**src/rtl/opcode_sequencer.sv**
```systemverilog
// Group-1 (opcode[1:0]=01) decode/sequence engine: fetches operand/pointer bytes, forms the EA, emits one execute packet.
// Latency 2..5 cycles accept->EXEC; EXEC holds while exec_ready=0, and op_ready is high only in IDLE.
module opcode_sequencer #(
  parameter int          REG_WIDTH      = 8,
  parameter int          ADDR_WIDTH     = 16,
  parameter int unsigned STA_FIX_ALWAYS = 1
) (
  input  logic                  clk,
  input  logic                  reset_n,
  input  logic                  op_valid,
  output logic                  op_ready,
  input  logic [REG_WIDTH-1:0]  opcode,
  input  logic [ADDR_WIDTH-1:0] pc,
  input  logic [REG_WIDTH-1:0]  x_in,
  input  logic [REG_WIDTH-1:0]  y_in,
  output logic                  mem_rd,
  output logic [ADDR_WIDTH-1:0] mem_addr,
  input  logic [REG_WIDTH-1:0]  mem_rdata,
  output logic                  exec_valid,
  input  logic                  exec_ready,
  output logic [2:0]            alu_op,
  output logic                  is_imm,
  output logic [REG_WIDTH-1:0]  operand,
  output logic [ADDR_WIDTH-1:0] ea,
  output logic [1:0]            pc_inc,
  output logic                  page_cross,
  output logic                  illegal
);

  localparam int ZW = ADDR_WIDTH - REG_WIDTH;

  localparam logic [2:0] M_IZX = 3'd0;
  localparam logic [2:0] M_ZP  = 3'd1;
  localparam logic [2:0] M_IMM = 3'd2;
  localparam logic [2:0] M_ABS = 3'd3;
  localparam logic [2:0] M_IZY = 3'd4;
  localparam logic [2:0] M_ZPX = 3'd5;
  localparam logic [2:0] M_ABY = 3'd6;
  localparam logic [2:0] M_ABX = 3'd7;

  typedef enum logic [3:0] {
    S_IDLE, S_OPND_LO, S_OPND_HI, S_INDEX, S_PTR_LO, S_PTR_HI, S_FIX, S_EXEC, S_ILL
  } state_t;

  state_t                r_state;
  state_t                w_next;
  logic [2:0]            r_alu;
  logic [2:0]            r_mode;
  logic [ADDR_WIDTH-1:0] r_pc;
  logic [REG_WIDTH-1:0]  r_x;
  logic [REG_WIDTH-1:0]  r_y;
  logic [REG_WIDTH-1:0]  r_lo;
  logic [REG_WIDTH-1:0]  r_hi;
  logic [REG_WIDTH-1:0]  r_ptr;

  logic                  w_illegal_in;
  logic                  w_sta;
  logic [REG_WIDTH-1:0]  w_idx;
  logic [REG_WIDTH-1:0]  w_base_hi;
  logic [REG_WIDTH:0]    w_low_sum;
  logic                  w_carry;
  logic [ADDR_WIDTH-1:0] w_sum;
  logic                  w_need_fix;
  logic [REG_WIDTH-1:0]  w_zpx;
  logic                  w_load_pkt;
  logic [ADDR_WIDTH-1:0] w_pkt_ea;
  logic                  w_pkt_pc;
  logic                  w_indexed;

  assign w_illegal_in = (opcode[1:0] != 2'b01) || (opcode == REG_WIDTH'(8'h89));
  assign w_sta        = (r_alu == 3'b100);
  assign w_idx        = (r_mode == M_ABX) ? r_x : r_y;
  // High base byte arrives on the bus in OPND_HI/PTR_HI, and is held in r_hi by FIX.
  assign w_base_hi    = (r_state == S_FIX) ? r_hi : mem_rdata;
  assign w_low_sum    = {1'b0, r_lo} + {1'b0, w_idx};
  assign w_carry      = w_low_sum[REG_WIDTH];
  assign w_sum        = {w_base_hi, r_lo} + {{ZW{1'b0}}, w_idx};
  assign w_need_fix   = w_carry || ((STA_FIX_ALWAYS != 0) && w_sta);
  assign w_zpx        = r_lo + r_x;
  assign w_indexed    = (r_mode == M_IZY) || (r_mode == M_ABY) || (r_mode == M_ABX);
  assign w_load_pkt   = (w_next == S_EXEC) && (r_state != S_EXEC);

  always_ff @(posedge clk) begin
    if (!reset_n) r_state <= S_IDLE;
    else          r_state <= w_next;
  end

  always_comb begin
    w_next = r_state;
    case (r_state)
      S_IDLE:    if (op_valid) w_next = w_illegal_in ? S_ILL : S_OPND_LO;
      S_OPND_LO: begin
        case (r_mode)
          M_IMM, M_ZP:  w_next = S_EXEC;
          M_ZPX, M_IZX: w_next = S_INDEX;
          M_IZY:        w_next = S_PTR_LO;
          default:      w_next = S_OPND_HI;
        endcase
      end
      S_OPND_HI: w_next = ((r_mode != M_ABS) && w_need_fix) ? S_FIX : S_EXEC;
      S_INDEX:   w_next = (r_mode == M_IZX) ? S_PTR_LO : S_EXEC;
      S_PTR_LO:  w_next = S_PTR_HI;
      S_PTR_HI:  w_next = ((r_mode == M_IZY) && w_need_fix) ? S_FIX : S_EXEC;
      S_FIX:     w_next = S_EXEC;
      S_EXEC:    w_next = exec_ready ? S_IDLE : S_EXEC;
      S_ILL:     w_next = S_IDLE;
      default:   w_next = S_IDLE;
    endcase
  end

  always_comb begin
    op_ready   = (r_state == S_IDLE);
    exec_valid = (r_state == S_EXEC);
    illegal    = (r_state == S_ILL);
    mem_rd     = 1'b0;
    mem_addr   = '0;
    case (r_state)
      S_OPND_LO: begin mem_rd = 1'b1; mem_addr = r_pc; end
      S_OPND_HI: begin mem_rd = 1'b1; mem_addr = r_pc + ADDR_WIDTH'(1); end
      S_PTR_LO:  begin mem_rd = 1'b1; mem_addr = {{ZW{1'b0}}, r_ptr}; end
      S_PTR_HI:  begin mem_rd = 1'b1; mem_addr = {{ZW{1'b0}}, r_ptr + REG_WIDTH'(1)}; end
      default:   ;
    endcase
  end

  always_comb begin
    w_pkt_pc = 1'b0;
    case (r_mode)
      M_IMM:        w_pkt_ea = r_pc;
      M_ZP:         w_pkt_ea = {{ZW{1'b0}}, mem_rdata};
      M_ZPX:        w_pkt_ea = {{ZW{1'b0}}, w_zpx};
      M_ABS, M_IZX: w_pkt_ea = {mem_rdata, r_lo};
      default: begin
        w_pkt_ea = w_sum;
        w_pkt_pc = w_carry;
      end
    endcase
  end

  always_ff @(posedge clk) begin
    if (!reset_n) begin
      r_alu      <= '0;
      r_mode     <= '0;
      r_pc       <= '0;
      r_x        <= '0;
      r_y        <= '0;
      r_lo       <= '0;
      r_hi       <= '0;
      r_ptr      <= '0;
      alu_op     <= '0;
      is_imm     <= 1'b0;
      operand    <= '0;
      ea         <= '0;
      pc_inc     <= '0;
      page_cross <= 1'b0;
    end else begin
      case (r_state)
        S_IDLE: begin
          if (op_valid) begin
            r_alu  <= opcode[7:5];
            r_mode <= opcode[4:2];
            r_pc   <= pc;
            r_x    <= x_in;
            r_y    <= y_in;
          end
        end
        S_OPND_LO: begin
          r_lo  <= mem_rdata;
          r_ptr <= mem_rdata;
        end
        S_OPND_HI, S_PTR_HI: r_hi <= mem_rdata;
        S_INDEX:             r_ptr <= w_zpx;
        S_PTR_LO:            r_lo <= mem_rdata;
        default:             ;
      endcase
      // Packet only changes on entry to EXEC so it stays put between instructions.
      if (w_load_pkt) begin
        alu_op     <= r_alu;
        is_imm     <= (r_mode == M_IMM);
        operand    <= (r_mode == M_IMM) ? mem_rdata : '0;
        ea         <= w_pkt_ea;
        pc_inc     <= ((r_mode == M_ABS) || (r_mode == M_ABY) || (r_mode == M_ABX)) ? 2'd2 : 2'd1;
        page_cross <= w_indexed && w_pkt_pc;
      end
    end
  end

endmodule

```
**config.mk**
```make
export PLATFORM = asap7
export DESIGN_NAME = opcode_sequencer
export DESIGN_NICKNAME = d
export VERILOG_FILES = /design/src/rtl/opcode_sequencer.sv
export SDC_FILE = /design/constraint.sdc
export NUM_CORES = 1
export LEC_CHECK = 0
export ABC_AREA = 0
export BUFFER_PORTS_ARGS = -buffer_cell BUFx2_ASAP7_75t_R
export CELL_PAD_IN_SITES_DETAIL_PLACEMENT = 1
export CELL_PAD_IN_SITES_GLOBAL_PLACEMENT = 2
export CORE_MARGIN = 0.75
export CORE_UTILIZATION = 40
export CORNER = TC
export DETAILED_ROUTE_END_ITERATION = 7
export PLACE_DENSITY_LB_ADDON = 0.1
export SLEW_MARGIN = 40
export SYNTH_ARGS = -nofsm -noshare
export SYNTH_HDL_FRONTEND = slang
export SYNTH_SLANG_ARGS = --single-unit
```
**constraint.sdc**
```tcl
# times in ps, capacitances in fF
create_clock -name clk -period 740 [get_ports clk]
set_input_delay 74 -clock clk [delete_from_list [all_inputs] [get_ports clk]]
set_output_delay 74 -clock clk [all_outputs]
set_load 3 [all_outputs]
```
=== Word-level counts from Yosys, hierarchy flattened ===
Cells that the tools add are included.

* Output and inout bits: 51
* ROM bits: 0
* Bits in latches: 0
* Register bits after elaboration: 97
* Bits in writable memories: 0
* Input bits: 52
* Logic and storage cells: 79
* Memories kept: 0

* Reduce and logical (&&, ||, !) cells: 21
* Multiply operators: 0
* Mux-type cells: 17
* Order comparisons: 0
* Bitwise logic cells: 0
* Add/subtract/negate cells: 5
* Eq/ne operators: 21
* Shift operators: 0
* Div/mod/pow operators: 0

{| class="wikitable"
|+ Operator list
! cell !! number
|-
| 16-bit one-hot mux with 4 select lines || 2
|-
| 4-bit one-hot mux with 8 select lines || 1
|-
| 8-bit two-way mux || 3
|-
| 4-bit by 3-bit equality test with 1-bit output, second input constant || 5
|-
| 16-bit by 1-bit adder with 16-bit output, second input constant || 1
|-
| 16-bit by 8-bit adder with 16-bit output || 1
|-
| 8-bit one-hot mux with 2 select lines || 1
|-
| 3-bit equality test, second input constant || 5
|-
| 2-bit OR reduction || 5
|-
| 8-bit by 8-bit adder with 9-bit output || 1
|-
| 3-bit one-hot mux with 3 select lines || 1
|-
| 8-bit by 1-bit adder with 8-bit output, second input constant || 1
|-
| 8-bit adder || 1
|-
| 4-bit by 2-bit equality test with 1-bit output, second input constant || 2
|-
| 8-bit equality test, second input constant || 1
|-
| 4-bit two-way mux || 2
|-
| 3-bit by 2-bit equality test with 1-bit output, second input constant || 2
|-
| 1-bit logical OR || 6
|-
| 5-bit OR reduction || 1
|-
| 4-bit by 1-bit equality test with 1-bit output, second input constant || 1
|-
| 4-bit equality test, second input constant || 1
|-
| 1-bit logical AND || 4
|-
| 4-bit logical NOT || 1
|-
| 1-bit two-way mux || 4
|-
| 10 further kinds || 11
|}

=== Depth between registers and ports, before layout ===
Gate-level depths: netlist of the first run.

* Depth after elaboration: 9
* Gate-level depth with buffers: 16
* Gate-level depth less buffers: 15

=== Least setup slack after synthesis of the first run ===
No wires, ideal clock.

* Path type: register to register
* From: reg r_mode[1]
* To: reg ea[10]
* Cell stages (with the launch flop): 17
* Setup slack: 239.8 ps
* Clock period less this slack: 500.2 ps
* Setup time: 20.1 ps
* Required time: 719.9 ps
* Path buffers: 4
* Arrival time: 480.0 ps
* Cell sequence: DFFHQNx1 > BUFx6f > NOR3x1 > BUFx3 > AND2x2 > AO21x1 > OR2x2 > FAx1 > INVx1 > MAJx2 > AO211x2 > AO221x1 > AO22x2 > BUFx6f > NAND2x2 > BUFx6f > OA211x2

* Cells in the longest elaborated chain, start to end: 9
* Elaborated cells on any way between the ends: 25
* Those cells by class: 2 x add/sub; 8 x eq/ne; 7 x mux; 8 x reduce/logical

{| class="wikitable"
|+ RTL lines
! item !! RTL line !! text
|-
| from (decl) || 48 || <nowiki>logic [2:0] r_mode;</nowiki>
|-
| from (signal assigned) || 161 || <nowiki>r_mode <= opcode[4:2];</nowiki>
|-
| 3-bit equality test || 72 || <nowiki>assign w_idx = (r_mode == M_ABX) ? r_x : r_y;</nowiki>
|-
| 8-bit two-way mux || 72 ||
|-
| 8-bit by 8-bit adder with 9-bit output || 75 || <nowiki>assign w_low_sum = {1'b0, r_lo} + {1'b0, w_idx};</nowiki>
|-
| 1-bit logical OR || 78 || <nowiki>assign w_need_fix = w_carry || ((STA_FIX_ALWAYS != 0) && w_sta);</nowiki>
|-
| 1-bit logical AND, on equally long branches || 103, 100 ||
|-
| 1-bit two-way mux, on equally long branches || 103, 100 ||
|-
| 4-bit one-hot mux with 8 select lines || 90 || <nowiki>case (r_state)</nowiki>
|-
| 4-bit by 3-bit equality test with 1-bit output || 81 || <nowiki>assign w_load_pkt = (w_next == S_EXEC) && (r_state != S_EXEC);</nowiki>
|-
| 1-bit logical AND || 81 ||
|-
| to (signal assigned) || 181 || <nowiki>ea <= w_pkt_ea;</nowiki>
|-
| to (decl) || 24 || <nowiki>output logic [ADDR_WIDTH-1:0] ea,</nowiki>
|}

Several ways; a longest one is shown, not always the timed one.
A chain may end at the register's enable or synchronous reset.

=== Worst setup path in the final report of the first run ===
* From: reg r_mode[2]
* To: reg ea[12]

The elaborated chain is that of the path after synthesis.

==> results by group, run 1 <==
Run status
  – Outcome: finished clean

Layout
  – Total Nets Final: 900
  – P&R area growth vs syn: 9.58%
  – Finished Layout Cells: 958
  – Most frequent cells in the layout: BUFx2, INVx1, DFFHQNx1, OA211x2, AO21x1
  – Commonest non-fill, non-tap cell in the layout: BUFx2
  – Fraction of layout cells with a size suffix above 1: 0.426
  – Antenna Cells: 0
  – Util after Layout: 0.448

Detailed routing
  – DR WL/cell: 2.74 µm
  – Vias/cell: 7.89
  – Wire length on M2: about 1.0 mm
  – DR WL M4: 170 µm
  – WL final: 2.63 mm
  – Routed M3 length: 1.34 mm
  – Vias: 7563
  – Residual DRC: 0
  – Antenna-violating nets left: 0
  – Drt pass-1 iters: 4
  – Drt initial violations: about 190

Min path
  – Worst hold-check path type: input port to flop

Place
  – Placed cell count: 940
  – Routability cong.: about 0.58
  – IO buf count: 102
  – Detailed Place HPWL: 1.98 mm
  – Worst slack at placement: roughly 110 ps

Logic synthesis
  – Async SR Flop Fraction: 0
  – Synth warnings: 1
  – Most used DFF post-synth: DFFHQNx1
  – Yosys reg bits: 97
  – Synthesized area: around 95 µm²
  – Seq/Total Area, Yosys: 0.297
  – Gate Count Post-Synth: 776
  – Net count after synthesis: 835
  – Mean post-synth cell area: 0.123 µm²
  – Unique cell type count in the Yosys netlist: 39

Worst setup path
  – R2r setup slk: 96 ps
  – Setup crit end kind: flop
  – Critical path class: flop to flop
  – Req. time, crit path: 797 ps
  – Worst-path maximum fanout: 28
  – Critical path launch point type: flop
  – CP arrival: 700 ps

Die
  – Starting density of the core: 0.409
  – Total core area: 233 µm²
  – Die Wd: 16.9 µm
  – I/O pin cnt: between 100 and 150
  – Num rows: 56
  – Die footprint: 287 µm²
  – Chip Height: around 17 µm

Timing
  – Final Hold Fails: 0
  – Tcrit/Tclk final: 0.870
  – Endpoints failing setup: 0
  – Worst slew pin tran: 178 ps
  – Layout Skew: 6.25 ps
  – Max-slew headroom: 0.445
  – Final TNS setup: 0 ps
  – Min Tclk post-route: 644 ps
  – Slew Viols, Final: 0
  – Fin worst setup slack: 96.4 ps
  – Fmax: 1550 MHz
  – RSZ-0062 raised after global routing: false

Global routing
  – Vias in the first global route: 7229
  – GRT Resource Usage Total: 0.110
  – Grt total ovfl: 0
  – First-pass GRT wire length: 3.94 mm
  – Largest net degree at the start of global routing: 54

CTS
  – Root Buffer: BUFx4
  – CTS clk-pin slew, worst paths: 34 ps
  – Htree depth: 3
  – CTS resizes: 0
  – Clock Latency Late Sink: roughly 70 ps
  – TritonCTS buffer count: 9
  – Clk sink count: 97
  – Postcts setup bufs: 0
  – CTS tree: done
  – CTS max path bufs: 2
  – Cts hold-fix bufs: 0

Job
  – Max-Cap Viols: 0

Power
  – Leak: 95.0 nW
  – Peak supply drop: 0.00205 V
  – Overall power: ~1 mW
  – P per Cell Area: between 9000 and 10000 mW/mm²
cell type report:
type                    count  area (µm²)
well taps                 112        3.27
repair buffers            112        8.49
flip-flops and latches     97        28.3
clock buffers              11        1.56
multi-input cells         523        57.8
clock inverters             5       0.714
fillers                  1596         128
inverters                  98        4.29
layer usage:
metal / vias to the layer above / global-route usage / share of wire
M1: 2890 / - / -
M2: 4247 / 0.251 / 0.40
M3: 352 / 0.236 / 0.51
M4: 74 / 0.0199 / 0.065
M5: 0 / 0.0248 / 0.029
M6: 0 / 0 / 0
M7: - / 0 / 0
per-stage QoR:
step | cell area, µm² | hold WS [ps]
6_report | 104 | 31.4
5_1_grt | 104 | 27.3
2_1_floorplan | 95.2 | 59.0
4_1_cts | 104 | 30.7
3_3_place_gp | 102 | 63.1
3_5_place_dp | 102 | 62.4
synth_stat cells (8+ instances only):
cell,number,share of area
AOI211x1,10,0.018
AND3x1,21,0.019
OR4x1,9,0.0096
AND5x1,14,0.017
OR2x2,39,0.036
OR3x1,37,0.034
OA21x2,19,0.020
AO222x2,8,0.015
DFFHQNx1,97,0.30
AO21x1,72,0.066
BUFx2,48,0.037
INVx1,98,0.045
AND4x1,10,0.011
AO32x1,8,0.0098
XNOR2x2,23,0.039
OAI21x1,12,0.015
OA211x2,83,0.10
AND2x2,36,0.033
MAJx2,8,0.011
NOR2x1,13,0.012
AOI21x1,10,0.012
NAND2x1,41,0.038
registers in the layout, indices dropped and copies added, names as in the netlist, 8 cells and up:
| signal | cells |
|---|---|
| ea | 16 |
| r_pc | 16 |
| operand | 8 |
| r_hi | 8 |
| r_lo | 8 |
| r_ptr | 8 |
| r_x | 8 |
| r_y | 8 |
cell families (layout without fill, tap and decap cells):
family	after synthesis	after routing	synth area share
and+or+nand+nor	228	228	0.220
AOI/OAI and AO/OA	256	256	0.320
DFF	97	97	0.297
xor gates and xnor gates	24	24	0.0404
buffers and inverters	156	226	0.0965
adders and majority gates	15	15	0.0260
critical path, stage by stage (launching register included):
cell and delay [ps]:
DFFHQNx1 106, NOR3x1 80, AND2x2 41, AO21x1 26, OR2x2 27, FAx1 33
INVx1 19, MAJx2 34, AO211x2 39, AO221x1 41, AO22x2 62, NAND2x2 67
OA211x2 44
power breakdown:
| group | leakage (nW) | internal (mW) | switching (mW) |
|---|---|---|---|
| Combinational | 70.7 | 0.259 | 0.309 |
| Sequential | 21.6 | 0.245 | 0.0560 |
| Clock | 2.73 | 0.0454 | 0.0610 |
final timing paths:
kind                                from                     to  cells past startpoint
setup / recovery  r_mode[2]$_SDFFE_PN0P_    ea[12]$_SDFFE_PN0P_                     12
hold reg to reg    r_ptr[3]$_SDFFE_PN0P_  r_ptr[3]$_SDFFE_PN0P_                      1
setup reg to reg  r_mode[2]$_SDFFE_PN0P_    ea[12]$_SDFFE_PN0P_                     12
hold / removal                    pc[13]  r_pc[13]$_SDFFE_PN0P_                      2
Power figures use the tool's default switching activity.
==> run 2, diff against run 1 <==
--- a/config.mk
+++ b/config.mk
@@ -10,9 +10,10 @@
 export CELL_PAD_IN_SITES_DETAIL_PLACEMENT = 1
 export CELL_PAD_IN_SITES_GLOBAL_PLACEMENT = 2
 export CORE_MARGIN = 0.75
-export CORE_UTILIZATION = 40
+export CORE_UTILIZATION = 41
 export CORNER = TC
 export DETAILED_ROUTE_END_ITERATION = 7
+export HOLD_SLACK_MARGIN = 5.0
 export PLACE_DENSITY_LB_ADDON = 0.1
 export SLEW_MARGIN = 40
 export SYNTH_ARGS = -nofsm -noshare
==> run 2 against run 1 <==
Flip-flop and latch count unchanged; critical path depth is the same; combinational power about the same; power rose by 0.35%; clock skew shrank 0.99 ps; core utilization increased by 0.43 points; clock-buffer cell count up 1; clock power increased by 4%; critical path type unchanged; critical endpoint unchanged; highest routed layer unchanged.
==> results by group, run 2 (synthesis gave the netlist of run 1 again) <==
Run status
  – Outcome: finished clean (unchanged)

Die
  – Die footprint: 280 µm² (was 287 µm²)
  – Starting density of the core: 0.414 (was 0.409)
  – Chip Height: 16.7 µm (was 16.9 µm)
  – Total core area: 230 µm² (was 233 µm²)
  – Num rows: 56 (unchanged)
  – I/O pin cnt: 103 (unchanged)
  – Die Wd: 16.7 µm (was 16.9 µm)

CTS
  – Postcts setup bufs: 0 (unchanged)
  – CTS max path bufs: 2 (unchanged)
  – Root Buffer: BUFx4 (unchanged)
  – CTS tree: done (unchanged)
  – Clk sink count: 97 (unchanged)
  – TritonCTS buffer count: 9 (unchanged)
  – CTS resizes: 0 (unchanged)
  – Cts hold-fix bufs: 0 (unchanged)
  – CTS clk-pin slew, worst paths: 31 ps (was 34 ps)
  – Htree depth: 3 (unchanged)
  – Clock Latency Late Sink: 68 ps (was 70 ps)

Timing
  – Slew Viols, Final: 0 (unchanged)
  – Tcrit/Tclk final: 0.889 (was 0.870)
  – Worst slew pin tran: 181 ps (was 178 ps)
  – Fmax: 1520 MHz (was 1550 MHz)
  – Min Tclk post-route: 658 ps (was 644 ps)
  – Max-slew headroom: 0.433 (was 0.445)
  – Final TNS setup: 0 ps (unchanged)
  – Endpoints failing setup: 0 (unchanged)
  – RSZ-0062 raised after global routing: false (unchanged)
  – Layout Skew: 5.26 ps (was 6.25 ps)
  – Final Hold Fails: 0 (unchanged)
  – Hold_ws: 33.3 ps (was 31.4 ps)

Detailed routing
  – Drt pass-1 iters: 4 (unchanged)
  – Antenna-violating nets left: 0 (unchanged)
  – Vias: 7737 (was 7563)
  – DR WL/cell: 2.71 µm (was 2.74 µm)
  – Residual DRC: 0 (unchanged)
  – Vias/cell: 8.08 (was 7.89)
  – WL final: 2.60 mm (was 2.63 mm)
  – Drt initial violations: 179 (was 186)

Worst setup path
  – Req. time, crit path: 796 ps (was 797 ps)
  – Cell class contributing the biggest share of worst-path delay: simple AND/OR/NAND/NOR gates (unchanged)
  – Critical path launch point type: flop (unchanged)
  – Critical path class: flop to flop (unchanged)
  – Setup crit end kind: flop (unchanged)
  – Slowest CP cell: DFFHQNx1 (unchanged)
  – Slowest cell delay on critical path: 111 ps (was 106 ps)
  – Worst-path maximum fanout: 28 (unchanged)
  – R2r setup slk: 82 ps (was 96 ps)
  – CP arrival: 714 ps (was 700 ps)
  – CP Buf/Inv Count: 1 (unchanged)
  – Critical path, cell by cell: NOR3x1, AND2x2, AO21x1, OR2x2, FAx1, INVx1, MAJx2, AO211x2, AO221x1, AO22x2, NAND2x2, OA211x2 (unchanged)

Place
  – IO buf count: 102 (unchanged)
  – Routability cong.: 0.583 (was 0.576)
  – Detailed Place HPWL: 1.96 mm (was 1.98 mm)

Power
  – Peak supply drop: 0.00209 V (was 0.00205 V)
  – P per Cell Area: 9390 mW/mm² (was 9350 mW/mm²)
  – Leak: 95.2 nW (was 95.0 nW)

Job
  – Max-Cap Viols: 0 (unchanged)

Layout
  – P&R area growth vs syn: 9.48% (was 9.58%)
  – Largest regs: ea x16, r_pc x16 (unchanged)
  – # fillers: 1539 (was 1596)
  – Total Nets Final: 900 (unchanged)
  – Most frequent cells in the layout: BUFx2, INVx1, DFFHQNx1, OA211x2, AO21x1 (unchanged)
  – Commonest non-fill, non-tap cell in the layout: BUFx2 (unchanged)
  – Fraction of layout cells with a size suffix above 1: 0.425 (was 0.426)
  – Multi-input gate area: 57.8 µm² (unchanged)
  – Register Area: 28.3 µm² (unchanged)
  – Antenna Cells: 0 (unchanged)

Global routing
  – GRT Resource Usage Total: 0.112 (was 0.110)
  – Vias in the first global route: 7310 (was 7229)
  – Grt total ovfl: 0 (unchanged)
  – First-pass GRT wire length: 3.93 mm (was 3.94 mm)
  – Largest net degree at the start of global routing: 53 (was 54)

Min path
  – Worst hold-check path type: input port to flop (unchanged)
-- run 2: cell types whose count changed in the layout (fill, tap and decap cells not counted), sizes merged --
cell / change
INV: -1
BUF: +1
CKINVDC: -1
-- run 2: worst paths after layout --
check                                       startpoint                     to  cells after the start
worst min-delay path                           x_in[2]    r_x[2]$_SDFFE_PN0P_                      2
worst min register to register   r_ptr[3]$_SDFFE_PN0P_  r_ptr[3]$_SDFFE_PN0P_                      1
worst max register to register  r_mode[2]$_SDFFE_PN0P_    ea[12]$_SDFFE_PN0P_                     12
worst max-delay path            r_mode[2]$_SDFFE_PN0P_    ea[12]$_SDFFE_PN0P_                     12
-- run 2: layout make-up --
class                           instances  area share
Clock buffer                           12      0.0179
Tap cell                              112      0.0313
Timing Repair Buffer                  112      0.0811
Sequential cell                        97       0.271
Clock inverter                          3     0.00322
Inverter                               98      0.0411
Multi-Input combinational cell        523       0.554
-- run 2: worst register-to-register path, stage delays in order, from the launching register on --
cell and delay, ps:
DFFHQNx1 111, NOR3x1 83, AND2x2 46, AO21x1 26, OR2x2 26, FAx1 33
INVx1 20, MAJx2 34, AO211x2 40, AO221x1 43, AO22x2 61, NAND2x2 73
OA211x2 50
-- run 2: stage by stage --
stage / instance area [µm²] / power, mW / std cells / utilization / setup WS (ps)
detailed placement: 102 / 0.872 / 940 / 0.442 / 94.3
global route: 104 / 1.02 / 957 / 0.453 / 63.7
floorplan: 95.2 / 0.809 / 776 / - / 240
finish: 104 / 0.979 / 957 / 0.453 / 82.2
CTS: 104 / 0.979 / 955 / 0.452 / 91.6
global placement: 102 / 0.863 / 938 / 0.441 / 104
-- run 2: routing by layer --
metal  track usage  wire length, µm
M2           0.252             1030
M3           0.238             1310
M4          0.0179              167
M5          0.0335               91
M6               0                0
M7               0                0
-- run 2: power breakdown --
| part | switching [mW] | internal [mW] |
|---|---|---|
| registers | 0.0564 | 0.245 |
| logic | 0.308 | 0.259 |
| clock network | 0.0575 | 0.0530 |
| total | 0.422 | 0.557 |
==> run 3, diff against run 2 <==
--- a/config.mk
+++ b/config.mk
@@ -5,14 +5,16 @@
 export SDC_FILE = /design/constraint.sdc
 export NUM_CORES = 1
 export LEC_CHECK = 0
-export ABC_AREA = 0
+export ABC_AREA = 1
+export ABC_CLOCK_PERIOD_IN_PS = 740
 export BUFFER_PORTS_ARGS = -buffer_cell BUFx2_ASAP7_75t_R
 export CELL_PAD_IN_SITES_DETAIL_PLACEMENT = 1
 export CELL_PAD_IN_SITES_GLOBAL_PLACEMENT = 2
 export CORE_MARGIN = 0.75
-export CORE_UTILIZATION = 41
+export CORE_UTILIZATION = 40
 export CORNER = TC
 export DETAILED_ROUTE_END_ITERATION = 7
+export GPL_TIMING_DRIVEN = 1
 export HOLD_SLACK_MARGIN = 5.0
 export PLACE_DENSITY_LB_ADDON = 0.1
 export SLEW_MARGIN = 40
==> run 3 against run 2 <==
Clock power is essentially flat; hold slack lost 12 ps; core utilization grew 0.98 points; sequential power shrank 7.3%; global-route usage shrank 0.77 points; worst setup slack gained 39 ps; non-clock buffer count is the same; critical path type unchanged.
==> results by group, run 3 <==
Timing
  – Final Hold Fails: 0 (unchanged)
  – Layout Skew: 6.32 ps (was 5.26 ps)
  – Slew Viols, Final: 0 (unchanged)
  – Worst slew pin tran: 171 ps (was 181 ps)
  – RSZ-0062 raised after global routing: false (unchanged)
  – Min Tclk post-route: 619 ps (was 658 ps)
  – Max-slew headroom: 0.465 (was 0.433)
  – Tcrit/Tclk final: 0.836 (was 0.889)
  – Hold_ws: 21.2 ps (was 33.3 ps)
  – Fmax: 1620 MHz (was 1520 MHz)
  – Final TNS setup: 0 ps (unchanged)
  – Endpoints failing setup: 0 (unchanged)

CTS
  – Clock Latency Late Sink: 70 ps (was 68 ps)
  – Root Buffer: BUFx4 (unchanged)
  – CTS max path bufs: 2 (unchanged)
  – CTS tree: done (unchanged)
  – CTS clk-pin slew, worst paths: 33 ps (was 31 ps)
  – Htree depth: 3 (unchanged)
  – Clk sink count: 97 (unchanged)
  – CTS resizes: 0 (unchanged)
  – TritonCTS buffer count: 9 (unchanged)
  – Postcts setup bufs: 0 (unchanged)
  – Cts hold-fix bufs: 0 (unchanged)

Detailed routing
  – WL final: 2.37 mm (was 2.60 mm)
  – DR WL M4: 165 µm (was 167 µm)
  – Vias/cell: 7.18 (was 8.08)
  – Wire length on M2: 1.01 mm (was 1.03 mm)
  – DR WL/cell: 2.42 µm (was 2.71 µm)
  – Routed M3 length: 1.14 mm (was 1.31 mm)
  – Drt pass-1 iters: 3 (was 4)
  – Vias: 7027 (was 7737)
  – Antenna-violating nets left: 0 (unchanged)
  – Drt initial violations: 108 (was 179)
  – Residual DRC: 0 (unchanged)

Logic synthesis
  – Unique cell type count in the Yosys netlist: 32 (was 39)
  – Async SR Flop Fraction: 0 (unchanged)
  – Gate Count Post-Synth: 781 (was 776)
  – Post-synth top area cell: DFFHQNx1 (unchanged)
  – Synthesized area: 92.0 µm² (was 95.2 µm²)
  – Synth cell count leaders: INVx1, NAND2x1, DFFHQNx1 (was INVx1, DFFHQNx1, OA211x2)
  – Most used DFF post-synth: DFFHQNx1 (unchanged)
  – Synth warnings: 1 (unchanged)
  – Top-area cell type share of the netlist area: 0.307 (was 0.297)
  – Net count after synthesis: 840 (was 835)
  – Mean post-synth cell area: 0.118 µm² (was 0.123 µm²)
  – Yosys reg bits: 97 (unchanged)
  – Seq/Total Area, Yosys: 0.307 (was 0.297)
  – Synth area leaders: DFFHQNx1, OA21x2, NAND2x1 (was DFFHQNx1, OA211x2, AO21x1)
  – Top-count cell post-synth: INVx1 (unchanged)

Layout
  – Fraction of layout cells with a size suffix above 1: 0.335 (was 0.425)
  – P&R area growth vs syn: 12.9% (was 9.48%)
  – Antenna Cells: 0 (unchanged)
  – # fillers: 1527 (was 1539)
  – Largest regs: ea x16, r_pc x16 (unchanged)
  – Most frequent cells in the layout: INVx1, BUFx2, NAND2x1, DFFHQNx1, OA21x2 (was BUFx2, INVx1, DFFHQNx1, OA211x2, AO21x1)
  – Total Nets Final: 923 (was 900)
  – Commonest non-fill, non-tap cell in the layout: INVx1 (was BUFx2)

Worst setup path
  – Req. time, crit path: 807 ps (was 796 ps)
  – Launch point of the worst reg-to-reg path: r_mode[2]$_SDFFE_PN0P_ (unchanged)
  – Worst-path maximum fanout: 21 (was 28)
  – Slowest CP cell: DFFHQNx1 (unchanged)
  – Critical path class: flop to flop (unchanged)
  – Setup crit end kind: flop (unchanged)
  – Critical path launch point type: flop (unchanged)
  – Critical path launch point: r_mode[2]$_SDFFE_PN0P_ (unchanged)
  – CP arrival: 686 ps (was 714 ps)
  – Critical path, cell by cell: INVx3, NAND2x2, NOR2x1, AO21x1, OR2x2, FAx1, NOR2x1, INVx1, OAI21x1, OAI21x1, NAND2x1, AOI21x1, OAI21x1, NAND2x1, AOI21x1, BUFx3, BUFx16f, BUFx16f, OAI21x1, AOI21x1 (was NOR3x1, AND2x2, AO21x1, OR2x2, FAx1, INVx1, MAJx2, AO211x2, AO221x1, AO22x2, NAND2x2, OA211x2)
  – Slowest cell delay on critical path: 88 ps (was 111 ps)
  – CP dominant cell by count: OAI21x1

Global routing
  – M4 global-route usage: 0.0269 (was 0.0179)
  – Largest net degree at the start of global routing: 59 (was 53)
  – M2 Use GR: 0.245 (was 0.252)
  – GRT Resource Usage Total: 0.104 (was 0.112)
  – First-pass GRT wire length: 3.63 mm (was 3.93 mm)
  – Vias in the first global route: 6787 (was 7310)
  – Global route hottest layer: M2 (unchanged)
  – Grt total ovfl: 0 (unchanged)
  – M3 usage: 0.210 (was 0.238)

Job
  – Max-Cap Viols: 0 (unchanged)

Die
  – Die footprint: 278 µm² (was 280 µm²)
  – Die Wd: 16.7 µm (about the same)
  – Starting density of the core: 0.410 (was 0.414)
  – Total core area: 225 µm² (was 230 µm²)
  – Chip Height: 16.7 µm (about the same)
  – I/O pin cnt: 103 (unchanged)
  – Num rows: 55 (was 56)

Run status
  – Outcome: finished clean (unchanged)

Min path
  – Hold wc startpoint: y_in[4] (was x_in[2])
  – Worst hold-check path type: input port to flop (unchanged)

Place
  – Detailed Place HPWL: 1.88 mm (was 1.96 mm)
  – Routability cong.: 0.604 (was 0.583)
  – IO buf count: 102 (unchanged)

Power
  – Leak: 94.4 nW (was 95.2 nW)
  – Peak supply drop: 0.00186 V (was 0.00209 V)
  – P per Cell Area: 8180 mW/mm² (was 9390 mW/mm²)
## run 3: through the flow
step / power, mW / worst slack, ps / instances / utilization / cell area, µm²
finish: 0.849 / 121 / 979 / 0.463 / 104
global route: 0.883 / 92.6 / 979 / 0.463 / 104
CTS: 0.852 / 123 / 977 / 0.460 / 103
detailed placement: 0.749 / 126 / 961 / 0.449 / 101
global placement: 0.742 / 146 / 957 / 0.445 / 100
floorplan: 0.670 / 218 / 781 / - / 92.0
## run 3: critical path, delay by kind of cell (launching register included)
kind | cells | cell delay [ps]
compound gates | 8 | 171
simple gates | 6 | 144
fa+ha+maj | 1 | 40
buf+inv | 5 | 152
flops | 1 | 88
## run 3: where the power goes
group          internal, mW  total, mW  switching (mW)  leakage [nW]
Sequential            0.233      0.279          0.0461          21.6
Clock                0.0477      0.108          0.0605          2.85
Combinational         0.197      0.462           0.264          69.9
## run 3: path summary, 6_finish.rpt
path / to / slack, ps / depth (start not counted)
max: alu_op[0]$_SDFFE_PN0P_ / 121 / 20
min: r_y[4]$_SDFFE_PN0P_ / 21 / 3
max reg2reg: alu_op[0]$_SDFFE_PN0P_ / 121 / 20
min reg2reg: alu_op[2]$_SDFFE_PN0P_ / 53 / 1
## run 3: area by class of cell
| cell class | count | area [µm²] | area share |
|---|---|---|---|
| well taps | 110 | 3.21 | 0.0309 |
| clock inverters | 4 | 0.685 | 0.00660 |
| repair buffers | 112 | 9.33 | 0.0898 |
| flip-flops and latches | 97 | 28.3 | 0.272 |
| clock buffers | 12 | 1.68 | 0.0161 |
| inverters | 123 | 5.44 | 0.0524 |
| multi-input cells | 521 | 55.2 | 0.532 |
## run 3: cells by family after synthesis
group                      synth area share
AOI/OAI and AO/OA                     0.328
and+or+nand+nor                       0.232
buffers and inverters                0.0919
DFF                                   0.307
xor gates and xnor gates             0.0244
adders and majority gates            0.0155
## run 3: metal layers
metal	part of all wire	up-vias
M2	0.43	3893
M5	0.024	0
M1	-	2756
M7	0	-
M6	0	0
M3	0.48	310
M4	0.070	68
